[src/rtl/pwm_pkg.sv]
// pwm_pkg: shared types for the PWM channel scheduler and its period counter.
package pwm_pkg;
    localparam int WIDTH_DEF = 8;
    typedef enum logic [1:0] {IDLE, RUN, STOPPING} pwm_state_e;
    typedef logic [WIDTH_DEF-1:0] count_t;
endpackage

[src/rtl/pwm_period_counter.sv]
// pwm_period_counter: prescaled free-running period counter with wrap flag.
module pwm_period_counter
    import pwm_pkg::*;
#(
    parameter int WIDTH    = WIDTH_DEF,
    parameter int PRESCALE = 1
) (
    input  logic             i_clk,
    input  logic             i_rst_n,
    input  logic             i_run,
    input  logic             i_clear,
    output logic [WIDTH-1:0] o_count,
    output logic             o_wrap
);
    localparam int PW = (PRESCALE > 1) ? $clog2(PRESCALE) : 1;
    logic [PW-1:0]    r_pre;
    logic [WIDTH-1:0] r_count;
    logic             w_tick;
    assign w_tick  = (r_pre == PW'(PRESCALE - 1));
    assign o_wrap  = i_run && w_tick && (r_count == '1);
    assign o_count = r_count;
    always_ff @(posedge i_clk or negedge i_rst_n) begin
        if (!i_rst_n) begin
            r_pre   <= '0;
            r_count <= '0;
        end else if (i_clear) begin
            r_pre   <= '0;
            r_count <= '0;
        end else if (i_run) begin
            r_pre <= w_tick ? '0 : r_pre + 1'b1;
            if (w_tick) r_count <= r_count + 1'b1;
        end
    end
endmodule

[src/rtl/pwm_channel_scheduler.sv]
// pwm_channel_scheduler: shared-counter PWM outputs with shadowed duty updates
// applied only at the period boundary, plus a period-preserving run/stop FSM.
module pwm_channel_scheduler
    import pwm_pkg::*;
#(
    parameter int CHANNELS = 4,
    parameter int WIDTH    = WIDTH_DEF,
    parameter int PRESCALE = 1
) (
    input  logic                        Scheduler_Clock,
    input  logic                        Scheduler_Reset,
    input  logic                        Enable,
    input  logic                        Upd_Valid,
    output logic                        Upd_Ready,
    input  logic [$clog2(CHANNELS)-1:0] Upd_Channel,
    input  logic [WIDTH-1:0]            Upd_Duty,
    output logic [CHANNELS-1:0]         Pwm_Out,
    output logic                        Period_Start,
    output logic                        Busy,
    output logic [WIDTH-1:0]            Count_Out
);
    pwm_state_e          r_state, w_next;
    logic [WIDTH-1:0]    r_active [CHANNELS];
    logic [WIDTH-1:0]    r_shadow [CHANNELS];
    logic [CHANNELS-1:0] r_pending, r_pwm;
    logic                r_period_start, w_wrap, w_in_range, w_accept;
    logic [WIDTH-1:0]    w_count;

    pwm_period_counter #(.WIDTH(WIDTH), .PRESCALE(PRESCALE)) u_counter (
        .i_clk   (Scheduler_Clock),
        .i_rst_n (Scheduler_Reset),
        .i_run   (r_state != IDLE),
        .i_clear (w_next == IDLE),
        .o_count (w_count),
        .o_wrap  (w_wrap)
    );

    // Out-of-range channels always handshake; their data is dropped below.
    assign w_in_range   = int'(Upd_Channel) < CHANNELS;
    assign Upd_Ready    = !(w_in_range && r_pending[Upd_Channel]);
    assign w_accept     = Upd_Valid && Upd_Ready;
    assign Busy         = r_state != IDLE;
    assign Pwm_Out      = r_pwm;
    assign Period_Start = r_period_start;
    assign Count_Out    = w_count;

    // RUN and STOPPING differ only in Enable, so both only leave at a wrap.
    always_comb begin
        w_next = r_state;
        w_next = Enable ? RUN : ((r_state == IDLE || w_wrap) ? IDLE : STOPPING);
    end

    always_ff @(posedge Scheduler_Clock or negedge Scheduler_Reset) begin
        if (!Scheduler_Reset) r_state <= IDLE;
        else                  r_state <= w_next;
    end

    always_ff @(posedge Scheduler_Clock or negedge Scheduler_Reset) begin
        if (!Scheduler_Reset) begin
            r_pending      <= '0;
            r_pwm          <= '0;
            r_period_start <= 1'b0;
            for (int i = 0; i < CHANNELS; i++) begin
                r_active[i] <= '0;
                r_shadow[i] <= '0;
            end
        end else begin
            r_period_start <= (r_state == IDLE && Enable) || (w_wrap && w_next == RUN);
            for (int i = 0; i < CHANNELS; i++) begin
                r_pwm[i] <= (r_state != IDLE) && (w_count < r_active[i]);
                if (w_wrap && r_pending[i]) begin
                    r_active[i]  <= r_shadow[i];
                    r_pending[i] <= 1'b0;
                end
                // A write landing on the wrap cycle re-arms pending for the next wrap.
                if (w_accept && w_in_range && int'(Upd_Channel) == i) begin
                    if (r_state == IDLE) r_active[i] <= Upd_Duty;
                    else begin
                        r_shadow[i]  <= Upd_Duty;
                        r_pending[i] <= 1'b1;
                    end
                end
            end
        end
    end
endmodule
[config.mk]
export PLATFORM = ihp-sg13g2
export DESIGN_NAME = pwm_channel_scheduler
export DESIGN_NICKNAME = d
export VERILOG_FILES = /design/src/rtl/pwm_pkg.sv /design/src/rtl/pwm_period_counter.sv /design/src/rtl/pwm_channel_scheduler.sv
export SDC_FILE = /design/constraint.sdc
export NUM_CORES = 1
export LEC_CHECK = 0
export BUFFER_PORTS_ARGS = -buffer_cell sg13g2_buf_2
export CORE_MARGIN = 24
export CORE_UTILIZATION = 59
export DETAILED_ROUTE_END_ITERATION = 16
export PLACE_DENSITY = 0.81
export SYNTH_ARGS = -nofsm -noshare
export SYNTH_HDL_FRONTEND = slang
export SYNTH_HIERARCHICAL = 1
export SYNTH_SLANG_ARGS = --single-unit
[constraint.sdc]
create_clock -name Scheduler_Clock -period 1.98 [get_ports Scheduler_Clock]
set_input_delay 0.099 -clock Scheduler_Clock [delete_from_list [all_inputs] [get_ports Scheduler_Clock]]
set_output_delay 0.099 -clock Scheduler_Clock [all_outputs]
set_load 0.02 [all_outputs]
# After elaboration in Yosys (flattened, before gate mapping)
# Cells that the tools add are included.
# Widths: inputs -> output; s select.
# word_totals
mem_bits_rw	0
out_inout_bits	15
register_bits	84
latchBits	0
romBits	0
word_cells	93
n_memories	0
in_bits	14
# classes
n_eq_ne	6
addsub	2
n_lt_le_gt_ge	5
mux	34
bitwise	2
reduce_logical	30
n_div	0
shifts	0
mul	0
# op_table
operator	n
$mux 8	15
$lt 8x8->1	4
$logic_and 1x1->1	17
$mux 1	16
$reduce_and 2->1	5
$add 8x1->8 const B	1
$eq 8x8->1 const B	1
$logic_not 2->1	3
$eq 2x1->1 const B	2
$eq 2x2->1 const B	2
$mux 2	2
$reduce_bool 2->1	2
$lt 2x3->1 const B	1
$bmux 1 s2	1
$logic_or 1x1->1	2
$ne 2x1->1 const B	1
$not 1->1	2
$add 1x1->1 const B	1
$logic_not 1->1	1

# Depth between registers and ports, before layout
# Gate-level depths: netlist (run 1).
# depth
depth_word	9
mapped_depth	13
ltp_nobuf	9

# Hierarchy
# Netlist (run 1), hierarchy kept.
# modules_own_cells
mod	area_per_inst_um2	n_inst	cells_per_inst
pwm_channel_scheduler	6633.2	1	302
pwm_period_counter	718.5	1	39

# Worst setup path before layout (run 1)
# OpenSTA, ideal clock, no wires.
# synth_timing
path_type	register to register
start	reg r_state[0]
end	reg u_counter.r_count[6] (netlist: u_counter/o_count[6])
stages_incl_launch_ff	14
setup_slack_ns	0.412
setup_time_ns	0.122
t_arrival_ns	1.446
n_path_buf	4
required_time_ns	1.858
path_cell_list	dfrbpq_1 > nor2_1 > buf_4 > inv_2 > nand4_1 > buf_4 > nor3_2 > and3_1 > buf_2 > nor2_1 > nor2_1 > buf_1 > nor2_1 > mux2_1
# synth_via
elab_chain_len	9
elab_cells_between_ends	12
cone_classes	1 x eq/ne; 3 x mux; 8 x reduce/logical
# synth_rtl
item	line_no	source
start: declaration	pwm_channel_scheduler.sv:22	pwm_state_e r_state, w_next;
start signal: assignment	pwm_channel_scheduler.sv:55	else r_state <= w_next;
$reduce_bool 2->1 (*)	n/a	
named net Busy	pwm_channel_scheduler.sv:19	output logic Busy,
$logic_and 1x1->1 (*) (2 in series)	pwm_period_counter.sv:20	assign o_wrap = i_run && w_tick && (r_count == '1);
named net w_wrap	pwm_channel_scheduler.sv:26	logic r_period_start, w_wrap, w_in_range, w_accept;
$logic_or 1x1->1 (*)	pwm_channel_scheduler.sv:50	w_next = Enable ? RUN : ((r_state == IDLE || w_wrap) ? IDLE : STOPPING);
$mux 2 (*) (2 in series)	pwm_channel_scheduler.sv:50	
$logic_not 2->1 (*)	pwm_channel_scheduler.sv:33	.i_clear (w_next == IDLE),
$ne 2x1->1 (no source line) / $reduce_bool 2->1 (equally long branches)	n/a	
$reduce_and 2->1 (no source line)	n/a	
end signal: assignment	pwm_period_counter.sv:31	if (w_tick) r_count <= r_count + 1'b1;
end: declaration	pwm_period_counter.sv:17	logic [WIDTH-1:0] r_count;
# Mark *: on every way through the listed nets, which the timed path passes. The rest lies on a longest branch.
# A chain may end at the register's enable or synchronous reset.

# Worst setup path after layout (run 1)
# layout_timing
start	reg r_state[1]
end	reg r_active[20] in the netlist's numbering
# layout_via
elab_chain_len	7
elab_cells_between_ends	8
cone_classes	3 x mux; 5 x reduce/logical
# layout_rtl
item	line_no	source
$reduce_bool 2->1 (*)	pwm_channel_scheduler.sv:32	.i_run (r_state != IDLE),
$logic_and 1x1->1 (*) (2 in series)	pwm_period_counter.sv:20	
named net w_wrap	pwm_channel_scheduler.sv:26	
$logic_and 1x1->1 (*)	pwm_channel_scheduler.sv:71	if (w_wrap && r_pending[i]) begin
$mux 8 (*)	pwm_channel_scheduler.sv:71	
$mux 8	pwm_channel_scheduler.sv:77	if (r_state == IDLE) r_active[i] <= Upd_Duty;
$mux 8 (*)	pwm_channel_scheduler.sv:76	if (w_accept && w_in_range && int'(Upd_Channel) == i) begin
end signal: indexed assignment	pwm_channel_scheduler.sv:72	r_active[i] <= r_shadow[i];
end signal: indexed assignment	pwm_channel_scheduler.sv:77	
end: declaration	pwm_channel_scheduler.sv:23	logic [WIDTH-1:0] r_active [CHANNELS];
# Marks and branches as above.

==> metrics.md, run 1 <==
| Metric | Value |
|---|---|
| Clk_skew | 5.17 ps |
| Nets | 427 |
| Port-buffer cells | 28 |
| Skew-Pair Late Insertion Delay | 340 ps |
| Syn nets | 355 |
| Synth-to-Final Area Change | 12.3% |
| Synth warn | 4 |
| Metal2 wire length | 6.67 mm |
| Status | finished, violations left |
| Hold Crit Start | Upd_Duty[0] |
| CP Max Fanout | 8 |
| All-layer global routing usage | 0.0711 |
| Register area share after synthesis | 0.553 |
| Vias in the first global route | 3011 |
| Number of max-fanout violations in the final report | 1 |
| Final setup margin | 190 ps |
| H-tree depth | 4 |
| Hold WS | 24.6 ps |
| Required time worst endpoint | 2200 ps |
| Initial antenna violation count | 0 |
| Die height | 160 µm |
| Post_cts resized | 0 |
| Finish-stage setup viols | 0 |
| Place WS | 220 ps |
| CORE AREA | 0.0118 mm² |
| VDD IR max | 4.63 mV |
| Most used DFF post-synth | dfrbpq_1 |
| Most numerous cell in the Yosys netlist | mux2_1 |
| Relative slew slack | 0.876 |
| Remaining global-route overflow | 0 |
| Slowest CP cell | nand2_2 |
| Top post-synthesis cells by area | dfrbpq_1 (55%), mux2_1 (24%), o21ai_1 (3.1%), nor2_1 (1.9%), nand2b_1 (1.7%) |
| Most used cell, CP | mux2_1 |
| CTS tree | built |
| Tmin final | 1790 ps |
| Worst Hold Path EP | r_active[0]$_DFF_PN0_ |
| Gpl congestion | 0.502 |
| HP Class | input port to flip-flop |
| Post-synth top cells | mux2_1 (97), dfrbpq_1 (83), o21ai_1 (25), inv_1 (23), nor2_1 (19) |
| Synth top area share | 0.553 |
| Hold Buf Count CTS | 2 |
| Worst Hold Depth | 2 |
| Num ports | 29 |
| Failing checks | fanout limit |
| Post-DP Area | 0.00773 mm² |
| CP arrival | 2010 ps |
| Diode count | 0 |
| Worst Path Buf+Inv | 2 |
| Slew Viols, Final | 0 |
| Setup TNS | 0 ps |
| Pwr dens | 456 mW/mm² |
| Maxcap violations | 0 |
| Clock sink count | 83 |
| Final Cell Area | 0.00826 mm² |
| Hold Fails Final Rpt | 0 |
| Crit-path cells | nor2_1, inv_2, nand4_1, nor3_2, and3_1, buf_1, nand2_2, mux2_1, mux2_1 |
| Synth area leader | dfrbpq_1 |
| Full die area | 0.0255 mm² |
| DRC Markers | 0 |
| WL Metal4 | 282 µm |
| Worst r2r path cells | 9 |
| Tapcell Cnt | 0 |
| Share of layout cells above drive strength 1 | 0.144 |
| Initial drt markers | 170 |
| Crit start category | flip-flop |
| CP max stage delay | 240 ps |
| Leakage | 275 nW |
| WL/cell | 30.5 µm |
| Root Buffer | buf_4 |
| Routed wl Metal3 | 6.00 mm |
| Final period util | 0.904 |
| Die W | 160 µm |
| Least-Margin Pin Slew | 311 ps |
| Reg-to-reg critical path endpoint | r_active[20]$_DFF_PN0_ |
| Post-Synthesis Cell Area | 0.00735 mm² |
| Reg-to-Reg Start | r_state[1]$_DFF_PN0_ |
| First-pass GRT wire length | 20.3 mm |
| First-pass DRT Iterations | 4 |
| RSZ-0062 raised after global routing | false |
| Via count | 2822 |
| Core Rows | 28 |
| Vias per inst | 6.66 |
| Initial core utilization | 0.624 |
| Max Freq | 559 MHz |
| Number of synthesized register bits | 83 |
| CTS Buf Count | 17 |
| Clock-pin slew on the worst setup and hold paths | 40 ps |
| Critical path class | flip-flop to flip-flop |
| Max Root-Sink Buffers | 2 |
| CP Capture Type | flip-flop |
| Number of distinct library cells after synthesis | 33 |
| Post-Syn Instances | 341 |
| Final Util | 0.700 |
| Pin count of the biggest net entering global routing | 17 |
| Post-CTS Setup Bufs | 0 |
| Routed Antenna Nets | 0 |
| Hpwl dp | 9.61 mm |
| Final wirelength | 13.0 mm |
| Crit path max-delay family | simple AND/OR/NAND/NOR gates |
| Mean post-synth cell area | 21.6 µm² |
| Setup slack, reg-to-reg | 190 ps |
state kept, by name (all words and copies together) (netlist names):
| signal | flops |
|---|---|
| r_active | 32 |
| r_shadow | 32 |
| u_counter/o_count | 8 |
| Pwm_Out | 4 |
| r_pending | 4 |
| r_state | 2 |
| Period_Start | 1 |
power breakdown:
| part | internal [W] | switching [W] | total (W) |
|---|---|---|---|
| sequential | 0.00232 | 0.0000445 | 0.00237 |
| combinational | 0.000116 | 0.000210 | 0.000326 |
| clock | 0.000629 | 0.000445 | 0.00107 |
cells in the final DEF, fill, tap and decap left out, types with 9 or more instances in the layout:
cell type / synthesis / routed
buf_1: 1 / 27
nand2b_1: 14 / 14
nand2_1: 9 / 9
inv_1: 23 / 36
buf_2: 2 / 29
nor2_1: 19 / 19
mux2_1: 97 / 97
buf_8: 0 / 16
o21ai_1: 25 / 25
dfrbpq_1: 83 / 83
kinds of logic after synthesis:
logic type             count (synthesis)  synth area share
AND/OR/NAND/NOR                       80             0.102
flip-flops                            83             0.553
AO/OA/AOI/OAI                         43            0.0599
XOR/XNOR                               5           0.00987
buffers and inverters                 32            0.0309
multiplexers                          98             0.245
final cells by class:
| type | instances | area [µm²] |
|---|---|---|
| clock inverter | 13 | 70.8 |
| multi-input combinational | 226 | 3060 |
| clock buffer | 17 | 392 |
| inverter | 25 | 143 |
| fill | 511 | 3530 |
| timing repair buffer | 60 | 524 |
| sequential | 83 | 4070 |
through the flow:
step / power (W) / cells
2_1_floorplan: 0.00255 / 341
3_3_place_gp: 0.00269 / 390
3_5_place_dp: 0.00271 / 390
4_1_cts: 0.00378 / 422
5_1_grt: 0.00388 / 424
6_report: 0.00377 / 424
metal layers:
| metal | vias to the layer above | track usage | part of all wire |
|---|---|---|---|
| Metal5 | - | 0 | 0 |
| Metal3 | 73 | 0.119 | 0.46 |
| Metal4 | 0 | 0.000524 | 0.022 |
| Metal2 | 1312 | 0.171 | 0.52 |
| Metal1 | 1437 | - | - |
worst max path at each step:
| stage | from | to | depth (start not counted) |
|---|---|---|---|
| global placement | r_state[0]$_DFF_PN0_ | r_active[21]$_DFF_PN0_ | 9 |
| floorplan | r_state[0]$_DFF_PN0_ | u_counter/o_count[6]$_DFFE_PN0P_ | 13 |
| detailed placement | r_state[1]$_DFF_PN0_ | r_active[13]$_DFF_PN0_ | 9 |
| global route | r_state[1]$_DFF_PN0_ | r_active[20]$_DFF_PN0_ | 9 |
| finish | r_state[1]$_DFF_PN0_ | r_active[20]$_DFF_PN0_ | 9 |
| CTS | r_state[1]$_DFF_PN0_ | r_active[20]$_DFF_PN0_ | 9 |
No activity file was read; power rests on OpenSTA's default activity.
==> run 2, diff against run 1 <==
--- a/config.mk
+++ b/config.mk
@@ -10,4 +10,5 @@
 export CORE_UTILIZATION = 59
 export DETAILED_ROUTE_END_ITERATION = 16
+export GPL_TIMING_DRIVEN = 0
 export PLACE_DENSITY = 0.81
 export SYNTH_ARGS = -nofsm -noshare
==> constraint.sdc (replaced) <==
create_clock -name Scheduler_Clock -period 1.98 [get_ports Scheduler_Clock]
set_input_delay 0.198 -clock Scheduler_Clock [delete_from_list [all_inputs] [get_ports Scheduler_Clock]]
set_output_delay 0.198 -clock Scheduler_Clock [all_outputs]
set_load 0.02 [all_outputs]
==> metrics.md, run 2 (synthesized netlist as in run 1, its figures left out) <==
| Metric | Value |
|---|---|
| Maxcap violations | 0 |
| Most used cell, CP | buf_4 |
| Root Buffer | buf_4 |
| Status | finished, violations left |
| Clk_skew | 2.65 ps |
| Port-buffer cells | 28 |
| RSZ-0062 raised after global routing | false |
| Initial antenna violation count | 0 |
| Number of max-fanout violations in the final report | 1 |
| Slowest CP cell | dfrbpq_1 |
| Gpl congestion | 0.495 |
| Final wirelength | 13.3 mm |
| HP Class | input port to flip-flop |
| Relative slew slack | 0.875 |
| DRC Markers | 0 |
| Hold Fails Final Rpt | 0 |
| Switching share of power | 0.186 |
| All-layer global routing usage | 0.0732 |
| Critical path class | flip-flop to flip-flop |
| Slew Viols, Final | 0 |
| Crit path max-delay family | buffers and inverters |
| CTS tree | built |
| Initial core utilization | 0.624 |
| First-pass DRT Iterations | 5 |
| Vias in the first global route | 2971 |
| Most frequent cells in the layout | mux2_1 (97), dfrbpq_1 (83), inv_1 (36) |
| Full die area | 0.0255 mm² |
| Worst Path Buf+Inv | 8 |
| Clock-pin slew on the worst setup and hold paths | 40 ps |
| VDD IR max | 8.28 mV |
| Part of the power in registers | 0.626 |
| Diode count | 0 |
| Max Root-Sink Buffers | 2 |
| Required time worst endpoint | 2200 ps |
| Hpwl dp | 9.77 mm |
| Clk pwr share | 0.286 |
| CTS Buf Count | 17 |
| Finish-stage setup viols | 0 |
| Tapcell Cnt | 0 |
| Pwr dens | 447 mW/mm² |
| CP Max Fanout | 8 |
| Share of layout cells above drive strength 1 | 0.171 |
| Die W | 160 µm |
| Pin count of the biggest net entering global routing | 17 |
| Crit start category | flip-flop |
| Final Cell Area | 0.00845 mm² |
| H-tree depth | 4 |
| WL/cell | 30.8 µm |
| Routed Antenna Nets | 0 |
| Initial drt markers | 236 |
| Tmin final | 1840 ps |
| Failing checks | fanout limit |
| Post-route total power | 0.00377 W |
| First-pass GRT wire length | 20.7 mm |
| Post-DP Area | 0.00781 mm² |
| CP arrival | 2060 ps |
| Crit-path cells | nor2_1, buf_4, buf_4, inv_4, buf_8, nand4_1, buf_4, nor3_2, and3_1, buf_4, buf_8, nand2_2, buf_8, mux2_1, mux2_1 |
| Setup slack, reg-to-reg | 140 ps |
| Synth-to-Final Area Change | 14.9% |
| Leakage | 267 nW |
| Die height | 160 µm |
| Via count | 2921 |
| Vias per inst | 6.76 |
| Num ports | 29 |
| Switching Power | 0.000701 W |
| CORE AREA | 0.0118 mm² |
| Pint | 0.00307 W |
| Core Rows | 28 |
| Clock sink count | 83 |
| Max Freq | 543 MHz |
| Skew-Pair Late Insertion Delay | 340 ps |
| Remaining global-route overflow | 0 |
| CP max stage delay | 170 ps |
| CP Capture Type | flip-flop |
| Least-Margin Pin Slew | 314 ps |
| Nets | 435 |
| Logic gate share of total power | 0.089 |
| Final period util | 0.929 |
| Most common cell after layout, fill and taps aside | mux2_1 |
[run 2: cell count changes in the layout (fill, tap and decap cells not counted)]
| cell | previous run | this run |
|---|---|---|
| dlygate4sd3_1 | 4 | 1 |
| inv_4 | 1 | 2 |
| buf_8 | 16 | 23 |
| buf_1 | 27 | 25 |
| inv_2 | 1 | 0 |
| buf_4 | 1 | 7 |
[run 2: metal layers]
layer   wire [µm]  vias to the layer above  GRT usage
Metal1          -                     1454          -
Metal4        461                        2          0
Metal3       5800                       89      0.110
Metal2       7060                     1376      0.192
Metal5          4                        -          0
[run 2: final cells by class]
cell class,instances,area [µm²]
Sequential cell,83,4070
Fill cell,502,3340
Multi-Input combinational cell,226,3060
Timing Repair Buffer,61,624
Clock buffer,17,392
Inverter,25,147
Buffer,7,88.9
Clock inverter,13,70.8
[run 2: timing repair]
item / in CTS / in global routing
hold buffers: 1 / 0
endpoints found under the hold margin: 2 / 0
setup buffers: 5 / 0
pin swaps: 4 / 0
setup endpoints to repair: 44 / 33
gates resized for setup: 9 / 4
[run 2: stage by stage]
stage | setup slack [ps] | std cells | TNS (ps) | util | hold slack, ps
2_1_floorplan | 412 | 341 | 0 | - | 230
3_3_place_gp | 49.2 | 369 | 0 | 0.645 | 306
3_5_place_dp | -608 | 397 | -21630 | 0.663 | 309
4_1_cts | 22.9 | 432 | 0 | 0.714 | 103
5_1_grt | 0.799 | 432 | 0 | 0.717 | 93.8
6_report | 140 | 432 | 0 | 0.717 | 108
[run 2: power by group through the flow]
stage	Clock, W	Sequential [W]	Combinational (W)
floorplan	0	0.00242	0.000132
detailed placement	0	0.00238	0.000327
global route	0.00116	0.00237	0.000366
finish	0.00108	0.00236	0.000335
CTS	0.00108	0.00236	0.000332
global placement	0	0.00242	0.000261
[run 2: final timing paths]
check                                                  from  depth (start not counted)                          endpoint
min                                             Upd_Duty[2]                          2            r_active[10]$_DFF_PN0_
max reg2reg                            r_state[0]$_DFF_PN0_                         15             r_active[2]$_DFF_PN0_
min reg2reg                u_counter/o_count[5]$_DFFE_PN0P_                          2  u_counter/o_count[5]$_DFFE_PN0P_
max in group asynchronous                   Scheduler_Reset                          4            r_active[21]$_DFF_PN0_
min in group asynchronous                   Scheduler_Reset                          2          r_shadow[16]$_DFFE_PN0P_
max                                    r_state[0]$_DFF_PN0_                         15             r_active[2]$_DFF_PN0_
==> run 3, diff against run 2 <==
SETUP_SLACK_MARGIN = 0.4   (was default)
==> metrics.md, run 3 (synthesized netlist as in run 1, its figures left out) <==
| Metric | Value |
|---|---|
| Share of layout cells above drive strength 1 | 0.193 |
| DRC Markers | 0 |
| Relative slew slack | 0.873 |
| Required time worst endpoint | 2200 ps |
| Finished Layout Cells | 451 |
| Remaining global-route overflow | 0 |
| Nets | 454 |
| Max Freq | 560 MHz |
| H-tree depth | 4 |
| WL/cell | 31.1 µm |
| Skew-Pair Late Insertion Delay | 340 ps |
| Most common cell after layout, fill and taps aside | mux2_1 |
| Final Util | 0.746 |
| Status | finished, violations left |
| CTS Buf Count | 17 |
| Full die area | 0.0255 mm² |
| Gpl congestion | 0.495 |
| Failing checks | fanout limit |
| Vias in the first global route | 3050 |
| Initial drt markers | 262 |
| Die height | 160 µm |
| Layout fillers | 473 |
| Via count | 3033 |
| Critical path class | flip-flop to flip-flop |
| WL Metal4 | 648 µm |
| Leakage | 255 nW |
| Final setup margin | 194 ps |
| Port-buffer cells | 28 |
| Clock sink count | 83 |
| CTS tree | built |
| Finish-stage setup viols | 0 |
| Core Rows | 28 |
| Crit start category | flip-flop |
| Die W | 160 µm |
| Initial antenna violation count | 0 |
| First-pass GRT wire length | 21.5 mm |
| Final wirelength | 14.0 mm |
| VDD IR max | 8.26 mV |
| Slew Viols, Final | 0 |
| CP Max Fanout | 2 |
| Hold WS | 116 ps |
| Most frequent cells in the layout | mux2_1 (97), dfrbpq_1 (83), buf_1 (37) |
| Tmin final | 1790 ps |
| Num ports | 29 |
| Tapcell Cnt | 0 |
| Number of max-fanout violations in the final report | 1 |
| First-pass DRT Iterations | 4 |
| Place WS | -608 ps |
| CP Capture Type | flip-flop |
| Maxcap violations | 0 |
| Hpwl dp | 9.77 mm |
| Pin count of the biggest net entering global routing | 17 |
| Pwr dens | 433 mW/mm² |
| Vias per inst | 6.73 |
| HP Class | input port to flip-flop |
| Hold Fails Final Rpt | 0 |
| CORE AREA | 0.0118 mm² |
| Metal2 wire length | 7.32 mm |
| Routed wl Metal3 | 6.03 mm |
| Initial core utilization | 0.624 |
| All-layer global routing usage | 0.0758 |
| Clock-pin slew on the worst setup and hold paths | 30 ps |
| CP arrival | 2010 ps |
| Root Buffer | buf_4 |
| Clk_skew | 2.46 ps |
| Diode count | 0 |
| Routed Antenna Nets | 0 |
| Placed cells | 397 |
| Synth-to-Final Area Change | 19.5% |
| Least-Margin Pin Slew | 319 ps |
| Max Root-Sink Buffers | 2 |
| Final period util | 0.902 |
| RSZ-0062 raised after global routing | true |
==> run 3: changes by cell type in the layout (fill, tap and decap cells not counted) <==
cell	before	now
buf_1	25	37
inv_4	2	1
buf_8	23	25
a21oi_1	4	2
a21oi_2	0	2
inv_8	0	1
nor2_1	19	15
nor2_2	2	6
buf_16	0	4
buf_2	29	33
buf_4	7	4
==> run 3: path summary, 6_finish.rpt <==
check                                              from                               end  slack (ps)  cells past startpoint
worst min register to register  r_shadow[5]$_DFFE_PN0P_           r_shadow[5]$_DFFE_PN0P_         320                      1
worst min-delay path                        Upd_Duty[2]            r_active[10]$_DFF_PN0_         120                      2
min in group asynchronous               Scheduler_Reset          r_shadow[16]$_DFFE_PN0P_         240                      2
worst max register to register     r_state[1]$_DFF_PN0_  u_counter/o_count[6]$_DFFE_PN0P_         190                     19
max in group asynchronous               Scheduler_Reset            r_active[21]$_DFF_PN0_        1140                      4
worst max-delay path               r_state[1]$_DFF_PN0_  u_counter/o_count[6]$_DFFE_PN0P_         190                     19
==> run 3: through the flow <==
step | setup TNS [ps] | total power, W | cell area, µm²
2_1_floorplan | 0 | 0.00255 | 7350
3_5_place_dp | -21630 | 0.00271 | 7810
4_1_cts | 0 | 0.00379 | 8700
3_3_place_gp | 0 | 0.00268 | 7610
5_1_grt | 0 | 0.00392 | 8790
6_report | 0 | 0.00380 | 8790
==> run 3: where the power goes <==
group / total [W] / switching [W] / internal [W]
Sequential: 0.00236 / 0.0000406 / 0.00232
Combinational: 0.000363 / 0.000222 / 0.000142
Clock: 0.00108 / 0.000447 / 0.000629
==> run 3: repair_timing <==
item                                   CTS  global route
setup buffers                           22             1
gates resized for setup                 22            14
cloned                                   0             0
hold buffers                             1             0
pin swaps                                6             3
endpoints found under the hold margin    2             0
setup endpoints to repair               67            43
==> run 3: final cells by class <==
type	count	area, µm²	share of cell area
buffer	7	109	0.0124
sequential	83	4070	0.463
clock inverter	13	70.8	0.00805
inverter	25	154	0.0175
multi-input combinational	226	3080	0.351
clock buffer	17	392	0.0446
timing repair buffer	80	913	0.104
==> run 3: worst max-delay path, cell delays in order (launching register included) <==
cell and delay (ps):
dfrbpq_1 180, nor2_2 40, buf_8 70, buf_16 70, inv_8 20, buf_8 60, buf_16 60, nand4_1 150
buf_4 130, nor3_2 100, buf_1 100, buf_1 70, buf_1 60, buf_1 60, buf_1 60, buf_1 60
buf_1 60, buf_1 60, buf_2 70, mux2_1 150
==> run 3: metal layers <==
| metal | vias to the layer above | part of all wire | track usage |
|---|---|---|---|
| Metal1 | 1493 | - | - |
| Metal3 | 111 | 0.43 | 0.113 |
| Metal4 | 4 | 0.046 | 0.000699 |
| Metal5 | - | 0.0026 | 0 |
| Metal2 | 1425 | 0.52 | 0.199 |
